### src/rtl/amber_stg_ia_if.sv
// Fetch-stage bus bundle: pipeline control inputs, instruction-memory port and decode-facing outputs.
// The master modport is the fetch stage; the slave modport is its surroundings (core + memory).
interface amber_stg_ia_if #(
  parameter int unsigned ADDR_WIDTH  = 48,
  parameter int unsigned INSTR_WIDTH = 24
);
  logic                   iw_stall;
  logic                   iw_flush;
  logic [ADDR_WIDTH-1:0]  iw_flush_pc;
  logic                   iw_halt;
  logic [ADDR_WIDTH-1:0]  ow_imem_addr;
  logic                   ow_imem_en;
  logic [INSTR_WIDTH-1:0] iw_imem_data;
  logic [ADDR_WIDTH-1:0]  ow_if_pc;
  logic [INSTR_WIDTH-1:0] ow_if_instr;
  logic                   ow_if_valid;
  logic                   ow_halted;

  modport master (
    input  iw_stall, iw_flush, iw_flush_pc, iw_halt, iw_imem_data,
    output ow_imem_addr, ow_imem_en, ow_if_pc, ow_if_instr, ow_if_valid, ow_halted
  );

  modport slave (
    output iw_stall, iw_flush, iw_flush_pc, iw_halt, iw_imem_data,
    input  ow_imem_addr, ow_imem_en, ow_if_pc, ow_if_instr, ow_if_valid, ow_halted
  );
endinterface

### src/rtl/amber_stg_ia.sv
// Instruction-address / fetch front end: owns the fetch PC, drives the synchronous
// instruction memory and hands {pc, instr, valid} to decode.
module amber_stg_ia #(
  parameter int unsigned           ADDR_WIDTH  = 48,
  parameter int unsigned           INSTR_WIDTH = 24,
  parameter logic [ADDR_WIDTH-1:0] RESET_PC    = '0,
  parameter logic [INSTR_WIDTH-1:0] NOP_WORD   = '0
) (
  input logic            iw_clk,
  input logic            iw_rst_n,
  amber_stg_ia_if.master bus
);

  // BOOT covers the first edge after reset, when memory data is not yet meaningful.
  typedef enum logic [1:0] {ST_BOOT, ST_RUN, ST_HALT} state_e;

  state_e                 state_q, state_d;
  logic [ADDR_WIDTH-1:0]  pc_q, pc_d;
  logic [ADDR_WIDTH-1:0]  if_pc_q, if_pc_d;
  logic                   if_valid_q, if_valid_d;

  always_ff @(posedge iw_clk or negedge iw_rst_n) begin
    if (!iw_rst_n) begin
      state_q    <= ST_BOOT;
      pc_q       <= RESET_PC;
      if_pc_q    <= RESET_PC;
      if_valid_q <= 1'b0;
    end else begin
      state_q    <= state_d;
      pc_q       <= pc_d;
      if_pc_q    <= if_pc_d;
      if_valid_q <= if_valid_d;
    end
  end

  // Priority: halted > halt > flush > stall > advance.
  always_comb begin
    state_d    = state_q;
    pc_d       = pc_q;
    if_pc_d    = if_pc_q;
    if_valid_d = if_valid_q;
    unique case (state_q)
      ST_HALT: if_valid_d = 1'b0;
      default: begin
        if (bus.iw_halt) begin
          state_d    = ST_HALT;
          if_valid_d = 1'b0;
        end else if (bus.iw_flush) begin
          state_d    = ST_RUN;
          pc_d       = bus.iw_flush_pc;
          if_valid_d = 1'b0;
        end else if (bus.iw_stall) begin
          state_d = state_q;
        end else if (state_q == ST_BOOT) begin
          state_d = ST_RUN;
        end else begin
          if_pc_d    = pc_q;
          if_valid_d = 1'b1;
          pc_d       = pc_q + ADDR_WIDTH'(1);
        end
      end
    endcase
  end

  // Memory output register only advances when enabled, which is what holds instr across a stall.
  assign bus.ow_imem_addr = pc_q;
  assign bus.ow_imem_en   = iw_rst_n & (state_q != ST_HALT) & (bus.iw_flush | ~bus.iw_stall);
  assign bus.ow_if_pc     = if_pc_q;
  assign bus.ow_if_valid  = if_valid_q;
  assign bus.ow_if_instr  = if_valid_q ? bus.iw_imem_data : NOP_WORD;
  assign bus.ow_halted    = (state_q == ST_HALT);

endmodule
### src/flat_wrapper.sv
// flat-port wrapper written by rule: the top's interface ports become plain ports
module amber_stg_ia_flat 
#(
  parameter int unsigned           ADDR_WIDTH  = 48,
  parameter int unsigned           INSTR_WIDTH = 24,
  parameter logic [ADDR_WIDTH-1:0] RESET_PC    = '0,
  parameter logic [INSTR_WIDTH-1:0] NOP_WORD   = '0
)
  (iw_clk, iw_rst_n, bus_iw_stall, bus_iw_flush, bus_iw_flush_pc, bus_iw_halt, bus_iw_imem_data, bus_ow_imem_addr, bus_ow_imem_en, bus_ow_if_pc, bus_ow_if_instr, bus_ow_if_valid, bus_ow_halted);
  amber_stg_ia_if #(.ADDR_WIDTH(ADDR_WIDTH), .INSTR_WIDTH(INSTR_WIDTH)) bus_i ();
  input logic iw_clk;
  input logic iw_rst_n;
  input wire logic [$bits(bus_i.iw_stall)-1:0] bus_iw_stall;
  input wire logic [$bits(bus_i.iw_flush)-1:0] bus_iw_flush;
  input wire logic [$bits(bus_i.iw_flush_pc)-1:0] bus_iw_flush_pc;
  input wire logic [$bits(bus_i.iw_halt)-1:0] bus_iw_halt;
  input wire logic [$bits(bus_i.iw_imem_data)-1:0] bus_iw_imem_data;
  output wire logic [$bits(bus_i.ow_imem_addr)-1:0] bus_ow_imem_addr;
  output wire logic [$bits(bus_i.ow_imem_en)-1:0] bus_ow_imem_en;
  output wire logic [$bits(bus_i.ow_if_pc)-1:0] bus_ow_if_pc;
  output wire logic [$bits(bus_i.ow_if_instr)-1:0] bus_ow_if_instr;
  output wire logic [$bits(bus_i.ow_if_valid)-1:0] bus_ow_if_valid;
  output wire logic [$bits(bus_i.ow_halted)-1:0] bus_ow_halted;
  assign bus_i.iw_stall = bus_iw_stall;
  assign bus_i.iw_flush = bus_iw_flush;
  assign bus_i.iw_flush_pc = bus_iw_flush_pc;
  assign bus_i.iw_halt = bus_iw_halt;
  assign bus_i.iw_imem_data = bus_iw_imem_data;
  assign bus_ow_imem_addr = bus_i.ow_imem_addr;
  assign bus_ow_imem_en = bus_i.ow_imem_en;
  assign bus_ow_if_pc = bus_i.ow_if_pc;
  assign bus_ow_if_instr = bus_i.ow_if_instr;
  assign bus_ow_if_valid = bus_i.ow_if_valid;
  assign bus_ow_halted = bus_i.ow_halted;
  amber_stg_ia #(.ADDR_WIDTH(ADDR_WIDTH), .INSTR_WIDTH(INSTR_WIDTH), .RESET_PC(RESET_PC), .NOP_WORD(NOP_WORD)) u_core (.iw_clk(iw_clk), .iw_rst_n(iw_rst_n), .bus(bus_i));
endmodule
### config.mk
export PLATFORM = ihp-sg13g2
export DESIGN_NAME = amber_stg_ia_flat
export DESIGN_NICKNAME = d
export VERILOG_FILES = /design/src/rtl/amber_stg_ia_if.sv /design/src/rtl/amber_stg_ia.sv /design/src/flat_wrapper.sv
export SDC_FILE = /design/constraint.sdc
export NUM_CORES = 1
export LEC_CHECK = 0
export ABC_AREA = 1
export BUFFER_PORTS_ARGS = -buffer_cell sg13g2_buf_2
export CORE_UTILIZATION = 47
export CTS_BUF_LIST = sg13g2_buf_4
export CTS_CLUSTER_SIZE = 7
export DETAILED_ROUTE_END_ITERATION = 6
export HOLD_SLACK_MARGIN = 0.08
export PLACE_DENSITY_LB_ADDON = 0.1
export SYNTH_ARGS = -nofsm -noshare
export SYNTH_HDL_FRONTEND = slang
export SYNTH_SLANG_ARGS = --single-unit
### constraint.sdc
create_clock -name iw_clk -period 2 [get_ports iw_clk]
set_input_delay 0.3 -clock iw_clk [delete_from_list [all_inputs] [get_ports iw_clk]]
set_output_delay 0.3 -clock iw_clk [all_outputs]
set_load 0.03 [all_outputs]
==> results.sh, run 1 <==
export IMPL_most_common_layout_cells="buf_2, inv_1, dfrbpq_1, buf_1, nand2_1"
export IMPL_io_buffer_count=199
export IMPL_fin_util=0.614
export IMPL_final_layout_size_suffix_gt1_frac=0.274
export IMPL_fin_crit_ns=2.10
export IMPL_path_class="reg2reg"
export IMPL_fin_skew_ns=0.00738
export IMPL_grt_overflow_total=0
export IMPL_n_antenna_cell=0
export IMPL_insertion_delay_ns=0.30
export IMPL_area_delta_synth_final_pct=28.9
export IMPL_die_w_um=176
export IMPL_worst_r2r_endpoint="u_core.bus.ow_imem_addr[38]$_DFFE_PN0P_"
export IMPL_dp_hpwl_mm=18.8
export IMPL_arrival_ns=2.29
export IMPL_wl_per_cell_um=25.2
export IMPL_min_path_type="in2reg"
export IMPL_final_cell_count_no_fill=926
export IMPL_min_from="bus_iw_flush_pc[8]"
export IMPL_dp_slack_ns=-0.116
export IMPL_post_route_period_util=1.05
export IMPL_netlist_area_mm2=0.00940
export IMPL_crit_fanout=8
export IMPL_synth_top_flop_cell="dfrbpq_1"
export IMPL_cts_buffers=17
export IMPL_end_kind="register"
export IMPL_ys_ff_latch=99
export IMPL_grt_max_degree=17
export IMPL_drcViolationCount=0
export IMPL_fin_tns_setup_ns=-0.803
export IMPL_min_to="u_core.bus.ow_imem_addr[8]$_DFFE_PN0P_"
export IMPL_start_util=0.476
export IMPL_power_density_mw_per_mm2=677
export IMPL_synth_sequential_area_ratio=0.516
export IMPL_rows=37
export IMPL_hold_violations=0
export IMPL_synth_top_area_frac=0.516
export IMPL_dr_pass1_iters=4
export IMPL_cts_hold_buf=0
export IMPL_yosysUniqueCellTypes=23
export IMPL_avgSynthCellArea_um2=14.9
export IMPL_final_antenna_net_count=0
export IMPL_vias=5081
export IMPL_drtIter0Drc=302
export IMPL_status="complete, but fails checks"
export IMPL_drv_slew=0
export IMPL_ioPinCount=200
export IMPL_drv_fanout=1
export IMPL_fillCellCount=1081
export IMPL_grt_antenna_before_repair=0
export IMPL_core_area_mm2=0.0197
export IMPL_cts_max_level=4
export IMPL_path_cells="nand2_2 > nor3_2 > nand4_1 > nor3_2 > nand4_1 > nor3_2 > nand4_1 > buf_2 > nor3_2 > nand4_1 > buf_4 > nor3_2 > buf_8 > buf_1 > nand2_2 > xnor2_1 > nor2_1 > o21ai_1"
export IMPL_postRouteWirelength_mm=23.4
export IMPL_reg2reg_depth=18
export IMPL_vias_per_cell=5.49
export IMPL_clkTransAtPathRegs_ns=0.05
export IMPL_yosys_warnings=1
export IMPL_final_setup_viol_count=16
export IMPL_final_common_cell="buf_2"
export IMPL_violations="fanout limit, setup timing"
export IMPL_yosysTopAreaCell="dfrbpq_1"
export IMPL_layout_nets=992
export IMPL_tightestPinTransition_ns=0.523
export IMPL_tap_cells=0
export IMPL_slowest_delay_ns=0.20
export IMPL_p_leak_nw=541
export IMPL_syn_inst=632
export IMPL_worst_path_max_delay_cell="dfrbpq_2"
export IMPL_rsz0062_at_grt="yes"
export IMPL_peakVddDrop_mv=8.91
export IMPL_track_usage=0.101
export IMPL_max_freq_ghz=0.476
export IMPL_final_setup_worst_slack_ns=-0.103
export IMPL_dieHeight_um=176
export IMPL_timing_critical_path_mode_cell="nor3_2"
export IMPL_synth_area_top_cells="dfrbpq_1, o21ai_1, a21oi_1, nand2_1, inv_1"
export IMPL_cap_viol_max_count=0
export IMPL_r2r_slack_ns=-0.10
export IMPL_clkSinkCount=99
export IMPL_startpoint_type="register"
export IMPL_required_ns=2.19
export IMPL_timing_rr_start="u_core.bus.ow_imem_addr[0]$_DFFE_PN0P_"
export IMPL_synth_nets=709
export IMPL_slew_headroom=0.791
export IMPL_cts_tree="built"
export IMPL_whs_path_depth=3
export IMPL_grt_pass1_wl_mm=36.0
export IMPL_gp_congestion=0.529
export IMPL_totalPowerFinal_mw=8.20
export IMPL_placed_cells=887
export IMPL_dieArea_mm2=0.0311
export IMPL_cts_buffer_depth=2
export IMPL_cts_root_buf="buf_4"
export IMPL_grt_pass1_vias=5355
## stage by stage
stage               area [µm²]  hold WS, ns
floorplan                 9420        0.299
global placement         11600        0.290
detailed placement       11600        0.292
CTS                      12000        0.163
global route             12100        0.143
finish                   12100        0.180
## per-layer routing
metal / global-route usage / wire [µm] / vias up
Metal1: - / - / 2705
Metal2: 0.239 / 11800 / 2290
Metal3: 0.170 / 11200 / 82
Metal4: 0.00189 / 397 / 4
Metal5: 0 / 12 / -
## worst max path at each step
stage | from | endpoint | slack (ns) | depth (start not counted)
3_5_place_dp | u_core.bus.ow_imem_addr[0]$_DFFE_PN0P_ | u_core.bus.ow_imem_addr[40]$_DFFE_PN0P_ | -0.12 | 16
5_1_grt | u_core.bus.ow_imem_addr[0]$_DFFE_PN0P_ | u_core.bus.ow_imem_addr[45]$_DFFE_PN0P_ | -0.29 | 18
6_report | u_core.bus.ow_imem_addr[0]$_DFFE_PN0P_ | u_core.bus.ow_imem_addr[38]$_DFFE_PN0P_ | -0.10 | 18
2_1_floorplan | u_core.bus.ow_imem_addr[0]$_DFFE_PN0P_ | u_core.bus.ow_imem_addr[40]$_DFFE_PN0P_ | -0.21 | 17
3_3_place_gp | u_core.bus.ow_imem_addr[0]$_DFFE_PN0P_ | u_core.bus.ow_imem_addr[40]$_DFFE_PN0P_ | -0.05 | 16
4_1_cts | u_core.bus.ow_imem_addr[0]$_DFFE_PN0P_ | u_core.bus.ow_imem_addr[47]$_DFFE_PN0P_ | -0.07 | 17
## synthesized netlist by cell type, drive strengths merged, types with 7 or more instances
master and n:
nand2 90, nand2b 7, nand4 9, nand3 13, buf 37, xnor2 22
inv 89, a22oi 7, o21ai 73, mux2 9, nor3 19, nor2 63
a21oi 72, a21o 16, dfrbpq 99
## flip-flops by register name, summed over array words and instances, names as in the netlist
register and count:
u_core.bus.ow_if_pc 48, u_core.bus.ow_if_valid 1, u_core.bus.ow_imem_addr 48, u_core.state_q 2
## cell families after synthesis
logic type,share of synthesized area
AND/OR/NAND/NOR,0.178
XOR/XNOR,0.0340
buffers and inverters,0.0836
AO/OA/AOI/OAI,0.171
multiplexers,0.0174
flip-flops,0.516
## layout make-up
| type | instances | area, µm² | area share |
|---|---|---|---|
| sequential | 99 | 4860 | 0.401 |
| multi-input combinational | 407 | 3800 | 0.314 |
| timing repair buffer | 301 | 2640 | 0.218 |
| inverter | 89 | 494 | 0.0407 |
| clock buffer | 17 | 247 | 0.0204 |
| clock inverter | 13 | 70.8 | 0.00584 |
## where the power goes
part | switching, mW | internal [mW] | total, mW
Combinational | 1.94 | 1.05 | 2.99
Clock | 0.458 | 0.331 | 0.789
Sequential | 0.470 | 3.95 | 4.42
Total | 2.87 | 5.33 | 8.20
## worst max-delay path, delay by kind of cell, from the launching register on
| family | cells | cell delay (ns) |
|---|---|---|
| buf+inv | 4 | 0.42 |
| compound gates | 1 | 0.06 |
| xor+xnor | 1 | 0.10 |
| flops | 1 | 0.20 |
| simple gates | 12 | 1.21 |
## repair_timing
| item | in CTS | in global routing |
|---|---|---|
| gates resized for setup | 2 | 12 |
| pin swaps | 4 | 4 |
| setup buffers | 5 | 4 |
| setup endpoints to repair | 16 | 25 |
Note: power is estimated with default switching activity, not from simulation.
==> run 2: changes to the inputs <==
- ABC_AREA: 1 -> 0
- CELL_PAD_IN_SITES_DETAIL_PLACEMENT: not set -> 0
- CELL_PAD_IN_SITES_GLOBAL_PLACEMENT: not set -> 1
- CORE_UTILIZATION: 47 -> 37
==> run 2 against run 1 <==
  * The run ends with fanout limit unresolved
  * Cell area up 0.82%
  * First-iteration DRC count down 23%
  * Fmax up 27%
  * Synthesized cell count down 5.5%
  * Clock skew up 0.0045 ns
  * Routed wire length up 16%
  * Sequential cell count unchanged
  * Global-route usage down 1.1 points
  * Non-clock buffer count down 26
  * Sequential power down 40%
  * Critical path type unchanged
  * Critical endpoint is now u_core.bus.ow_imem_addr[46]$_DFFE_PN0P_
  * Highest routed layer is now Metal4
==> results.sh, run 2 <==
export IMPL_core_area_mm2=0.0267
export IMPL_dp_hpwl_mm=21.8
export IMPL_cts_root_buf="buf_4"
export IMPL_synth_sequential_area_ratio=0.484
export IMPL_fin_crit_ns=1.66
export IMPL_arrival_ns=1.87
export IMPL_final_antenna_net_count=0
export IMPL_grt_overflow_total=0
export IMPL_timing_hold_ws_ns=0.171
export IMPL_syn_inst=597
export IMPL_cap_viol_max_count=0
export IMPL_grt_pass1_wl_mm=40.3
export IMPL_path_class="reg2reg"
export IMPL_fin_util=0.458
export IMPL_yosysTopAreaCell="dfrbpq_1"
export IMPL_synth_xor_area_share=0
export IMPL_worst_path_max_delay_cell="nor4_2"
export IMPL_end_kind="register"
export IMPL_grt_pass1_vias=5438
export IMPL_synth_top_area_frac=0.484
export IMPL_cts_buffer_depth=2
export IMPL_grt_antenna_before_repair=0
export IMPL_final_common_cell="buf_2"
export IMPL_power_density_mw_per_mm2=296
export IMPL_p_leak_nw=951
export IMPL_vias=5205
export IMPL_drv_slew=0
export IMPL_placed_cells=816
export IMPL_io_buffer_count=199
export IMPL_required_ns=2.21
export IMPL_timing_critical_path_mode_cell="nand4_1"
export IMPL_yosys_area_share_simple=0.240
export IMPL_final_setup_viol_count=0
export IMPL_cts_hold_buf=0
export IMPL_min_path_type="in2reg"
export IMPL_n_antenna_cell=0
export IMPL_post_cts_repair_setup_buffers=0
export IMPL_drtIter0Drc=232
export IMPL_netlist_area_mm2=0.0100
export IMPL_slowest_delay_ns=0.43
export IMPL_vias_per_cell=6.15
export IMPL_cts_buffers=17
export IMPL_ys_ff_latch=99
export IMPL_wl_per_cell_um=32.1
export IMPL_crit_family="simple AND/OR/NAND/NOR gates"
export IMPL_dp_slack_ns=0.364
export IMPL_hold_violations=0
export IMPL_dieArea_mm2=0.0398
export IMPL_dr_pass1_iters=4
export IMPL_tightestPinTransition_ns=0.433
export IMPL_rsz0062_at_grt="no"
export IMPL_insertion_delay_ns=0.32
export IMPL_track_usage=0.0897
export IMPL_gp_congestion=0.532
export IMPL_fin_tns_setup_ns=0
export IMPL_yosysUniqueCellTypes=30
export IMPL_synth_nets=674
export IMPL_path_cells="and4_2 > nand4_1 > nor4_2 > nand4_1 > and3_1"
export IMPL_cts_max_level=4
export IMPL_violations="fanout limit"
export IMPL_ctsResizeCount=0
export IMPL_area_delta_synth_final_pct=21.9
export IMPL_synth_top_flop_cell="dfrbpq_1"
export IMPL_grt_max_degree=17
export IMPL_final_setup_worst_slack_ns=0.339
export IMPL_muxShareOfSynthArea=0.103
export IMPL_final_layout_size_suffix_gt1_frac=0.272
export IMPL_synth_comb_area_leader="simple AND/OR/NAND/NOR gates"
export IMPL_peakVddDrop_mv=6.90
export IMPL_clkTransAtPathRegs_ns=0.06
export IMPL_drcViolationCount=0
export IMPL_synth_compound_area_frac=0.107
export IMPL_ioPinCount=200
export IMPL_slew_headroom=0.827
export IMPL_max_freq_ghz=0.602
export IMPL_die_w_um=200
export IMPL_clkSinkCount=99
export IMPL_startpoint_type="register"
export IMPL_final_cell_count_no_fill=846
export IMPL_fin_skew_ns=0.0119
export IMPL_layout_nets=912
export IMPL_tap_cells=0
export IMPL_postRouteWirelength_mm=27.2
export IMPL_rows=43
export IMPL_path_buf_inv=0
export IMPL_most_common_layout_cells="buf_2, dfrbpq_1, buf_1, mux2_1, nor2_1"
export IMPL_synth_area_top_cells="dfrbpq_1, mux2_1, o21ai_1, nor2_1, and2_1"
export IMPL_start_util=0.375
export IMPL_status="complete, but fails checks"
export IMPL_avgSynthCellArea_um2=16.8
export IMPL_cts_tree="built"
export IMPL_dieHeight_um=200
export IMPL_yosys_warnings=1
export IMPL_synth_most_common_cell="dfrbpq_1"
export IMPL_drv_fanout=1
export IMPL_post_route_period_util=0.831
export IMPL_synth_common_cells="dfrbpq_1, mux2_1, nor2_1"
export IMPL_crit_fanout=8
[run 2: path summary, 6_finish.rpt]
| kind | start | endpoint | slack (ns) | cells past startpoint |
|---|---|---|---|---|
| worst max-delay path | u_core.bus.ow_imem_addr[29]$_DFFE_PN0P_ | u_core.bus.ow_imem_addr[46]$_DFFE_PN0P_ | 0.34 | 5 |
| worst max register to register | u_core.bus.ow_imem_addr[29]$_DFFE_PN0P_ | u_core.bus.ow_imem_addr[46]$_DFFE_PN0P_ | 0.34 | 5 |
| max in group asynchronous | iw_rst_n | u_core.bus.ow_if_pc[38]$_DFFE_PN0P_ | 1.04 | 4 |
| worst min register to register | u_core.bus.ow_if_pc[26]$_DFFE_PN0P_ | u_core.bus.ow_if_pc[26]$_DFFE_PN0P_ | 0.32 | 1 |
| worst min-delay path | bus_iw_flush_pc[34] | u_core.bus.ow_imem_addr[34]$_DFFE_PN0P_ | 0.17 | 3 |
| min in group asynchronous | iw_rst_n | u_core.bus.ow_if_pc[15]$_DFFE_PN0P_ | 0.25 | 1 |
[run 2: area by class of cell]
type | instances | area, µm²
inverters | 26 | 142
clock buffers | 17 | 247
multi-input cells | 416 | 4520
clock inverters | 13 | 70.8
repair buffers | 275 | 2380
flip-flops and latches | 99 | 4850
fillers | 1685 | 14500
[run 2: routing by layer]
| metal | global-route usage | wire length [µm] | vias up | part of all wire |
|---|---|---|---|---|
| Metal5 | 0 | 0 | - | 0 |
| Metal1 | - | - | 2675 | - |
| Metal2 | 0.219 | 14100 | 2452 | 0.52 |
| Metal4 | 0.00111 | 378 | 0 | 0.014 |
| Metal3 | 0.146 | 12700 | 78 | 0.47 |
[run 2: logic make-up after synthesis]
| group | after synthesis |
|---|---|
| AND/OR/NAND/NOR | 254 |
| flip-flops | 99 |
| buffers and inverters | 82 |
| multiplexers | 57 |
| AO/OA/AOI/OAI | 105 |
[run 2: power by group]
| part | total (mW) | internal [mW] | switching [mW] |
|---|---|---|---|
| sequential | 2.64 | 2.63 | 0.00752 |
| clock | 0.813 | 0.331 | 0.481 |
| combinational | 0.169 | 0.0718 | 0.0974 |
[run 2: worst register-to-register path: stages, from the launching register on]
cell	delay [ns]
dfrbpq_1	0.27
and4_2	0.23
nand4_1	0.32
nor4_2	0.43
nand4_1	0.18
and3_1	0.12
[run 2: per-stage QoR]
stage	power, mW	instance area [µm²]
global route	3.73	12200
detailed placement	2.85	11900
CTS	3.65	12200
floorplan	2.74	10000
finish	3.62	12200
global placement	2.84	11900
==> run 3: changes to the inputs <==
- ABC_AREA: 0 -> 1
- CORE_UTILIZATION: 37 -> 36
- clock period: 2 -> 1.4 ns (I/O delays scaled with it)
==> run 3 against run 2 <==
  * Highest routed layer unchanged
  * Routed wire length down 7.3%
  * Worst hold slack worse by 0.055 ns
  * Non-clock buffer count up 87
  * Clock-buffer cell count unchanged
  * Die area down 2.9%
  * Via count up 1.5%
  * Sequential cell count unchanged
  * Global-route usage down 0.27 points
  * Sequential power up 130%
  * The flow finishes with violations (fanout limit, setup timing)
  * First-iteration DRC count up 5.2%
  * Utilization up 4.1 points
==> results.sh, run 3 (same netlist as run 1, synthesis figures left out) <==
export IMPL_status="complete, but fails checks"
export IMPL_violations="fanout limit, setup timing"
export IMPL_p_leak_nw=862
export IMPL_clkSinkCount=99
export IMPL_grt_pass1_wl_mm=38.8
export IMPL_path_class="reg2reg"
export IMPL_grt_antenna_before_repair=0
export IMPL_routed_wl_metal3_mm=11.8
export IMPL_core_area_mm2=0.0256
export IMPL_wl_metal4_um=292
export IMPL_grt_max_degree=17
export IMPL_track_usage=0.0870
export IMPL_rows=42
export IMPL_tightestPinTransition_ns=0.262
export IMPL_cts_max_level=4
export IMPL_hold_violations=0
export IMPL_dr_pass1_iters=4
export IMPL_cts_buffer_depth=2
export IMPL_end_kind="register"
export IMPL_area_delta_synth_final_pct=36.0
export IMPL_drcViolationCount=0
export IMPL_fin_skew_ns=0.0101
export IMPL_peakVddDrop_mv=12.7
export IMPL_min_path_type="in2reg"
export IMPL_drt_metal2_wl_mm=13.1
export IMPL_final_common_cell="buf_2"
export IMPL_power_density_mw_per_mm2=937
export IMPL_layout_nets=1053
export IMPL_whs_path_depth=3
export IMPL_dieHeight_um=197
export IMPL_fin_crit_ns=2.15
export IMPL_slew_headroom=0.895
export IMPL_drv_slew=0
export IMPL_wl_per_cell_um=25.5
export IMPL_tap_cells=0
export IMPL_cts_buffers=17
export IMPL_n_antenna_cell=0
export IMPL_clkTransAtPathRegs_ns=0.06
export IMPL_fin_tns_setup_ns=-20.06
export IMPL_final_setup_viol_count=36
export IMPL_cts_root_buf="buf_4"
export IMPL_grt_overflow_total=0
export IMPL_post_route_period_util=1.53
export IMPL_insertion_delay_ns=0.31
export IMPL_gp_congestion=0.529
export IMPL_cap_viol_max_count=0
export IMPL_ioPinCount=200
export IMPL_start_util=0.367
export IMPL_most_common_layout_cells="buf_2, buf_1, inv_1, dfrbpq_1, nand2_1"
export IMPL_final_layout_size_suffix_gt1_frac=0.298
export IMPL_max_freq_ghz=0.466
export IMPL_vias=5281
export IMPL_rsz0062_at_grt="yes"
export IMPL_crit_fanout=4
export IMPL_final_antenna_net_count=0
export IMPL_startpoint_type="register"
export IMPL_final_setup_worst_slack_ns=-0.747
export IMPL_die_w_um=197
export IMPL_required_ns=1.58
export IMPL_postRouteWirelength_mm=25.2
export IMPL_dieArea_mm2=0.0386
export IMPL_grt_pass1_vias=5603
export IMPL_dp_hpwl_mm=20.5
export IMPL_cts_tree="built"
export IMPL_drv_fanout=1
export IMPL_io_buffer_count=199
export IMPL_drtIter0Drc=244
export IMPL_reg2reg_depth=17
export IMPL_arrival_ns=2.33
export IMPL_vias_per_cell=5.34
export IMPL_totalPowerFinal_mw=12.0
## run 3: final timing paths
kind / end / from / slack [ns]
worst min register to register: u_core.bus.ow_if_pc[36]$_DFFE_PN0P_ / u_core.bus.ow_if_pc[36]$_DFFE_PN0P_ / 0.31
worst max register to register: u_core.bus.ow_imem_addr[34]$_DFFE_PN0P_ / u_core.bus.ow_imem_addr[2]$_DFFE_PN0P_ / -0.75
min in group asynchronous: u_core.bus.ow_imem_addr[7]$_DFFE_PN0P_ / iw_rst_n / 0.25
max in group asynchronous: u_core.bus.ow_if_pc[16]$_DFFE_PN0P_ / iw_rst_n / 0.75
worst min-delay path: u_core.bus.ow_imem_addr[7]$_DFFE_PN0P_ / bus_iw_flush_pc[7] / 0.12
worst max-delay path: u_core.bus.ow_imem_addr[34]$_DFFE_PN0P_ / u_core.bus.ow_imem_addr[2]$_DFFE_PN0P_ / -0.75
## run 3: report_power, final
part	switching (mW)	internal [mW]
combinational	2.98	1.65
clock	0.665	0.477
sequential	0.552	5.64
total	4.20	7.77
## run 3: repair_timing
item,in CTS,in global routing
resized for setup,10,27
setup endpoints to repair,35,36
hold buffers,4,0
pin swaps,3,14
endpoints found under the hold margin,4,0
setup buffers,4,14
## run 3: stage by stage
stage,util,hold slack [ns],instance area (µm²),instances,worst slack (ns)
after global routing,0.499,0.0879,12800,989,-0.940
after floorplan,-,0.292,9430,632,-0.806
after detailed placement,0.472,0.292,12100,935,-0.728
after global placement,0.472,0.291,12100,935,-0.666
final,0.499,0.116,12800,989,-0.747
after CTS,0.490,0.0998,12600,975,-0.702
## run 3: critical path, cell delays in order, from the launching register on
cell and delay [ns]:
dfrbpq_2 0.20, inv_2 0.03, nor3_2 0.11, nand4_1 0.17, nor3_2 0.12, nand4_1 0.18
nor3_2 0.14, nand4_1 0.12, buf_2 0.11, nor3_2 0.10, nand4_1 0.13, buf_4 0.12
nor3_2 0.11, buf_1 0.10, buf_2 0.08, xnor2_1 0.08, nor2_1 0.04, o21ai_1 0.08
## run 3: layout make-up
| class | instances | area, µm² |
|---|---|---|
| clock buffer | 17 | 247 |
| clock inverter | 15 | 81.6 |
| fill | 1585 | 12800 |
| inverter | 89 | 497 |
| multi-input combinational | 407 | 3880 |
| sequential | 99 | 4860 |
| timing repair buffer | 362 | 3210 |
## run 3: per-layer routing
| layer | vias up | track usage | share of wire |
|---|---|---|---|
| Metal1 | 2840 | - | - |
| Metal2 | 2383 | 0.207 | 0.52 |
| Metal3 | 58 | 0.147 | 0.47 |
| Metal4 | 0 | 0 | 0.012 |
| Metal5 | - | 0 | 0 |
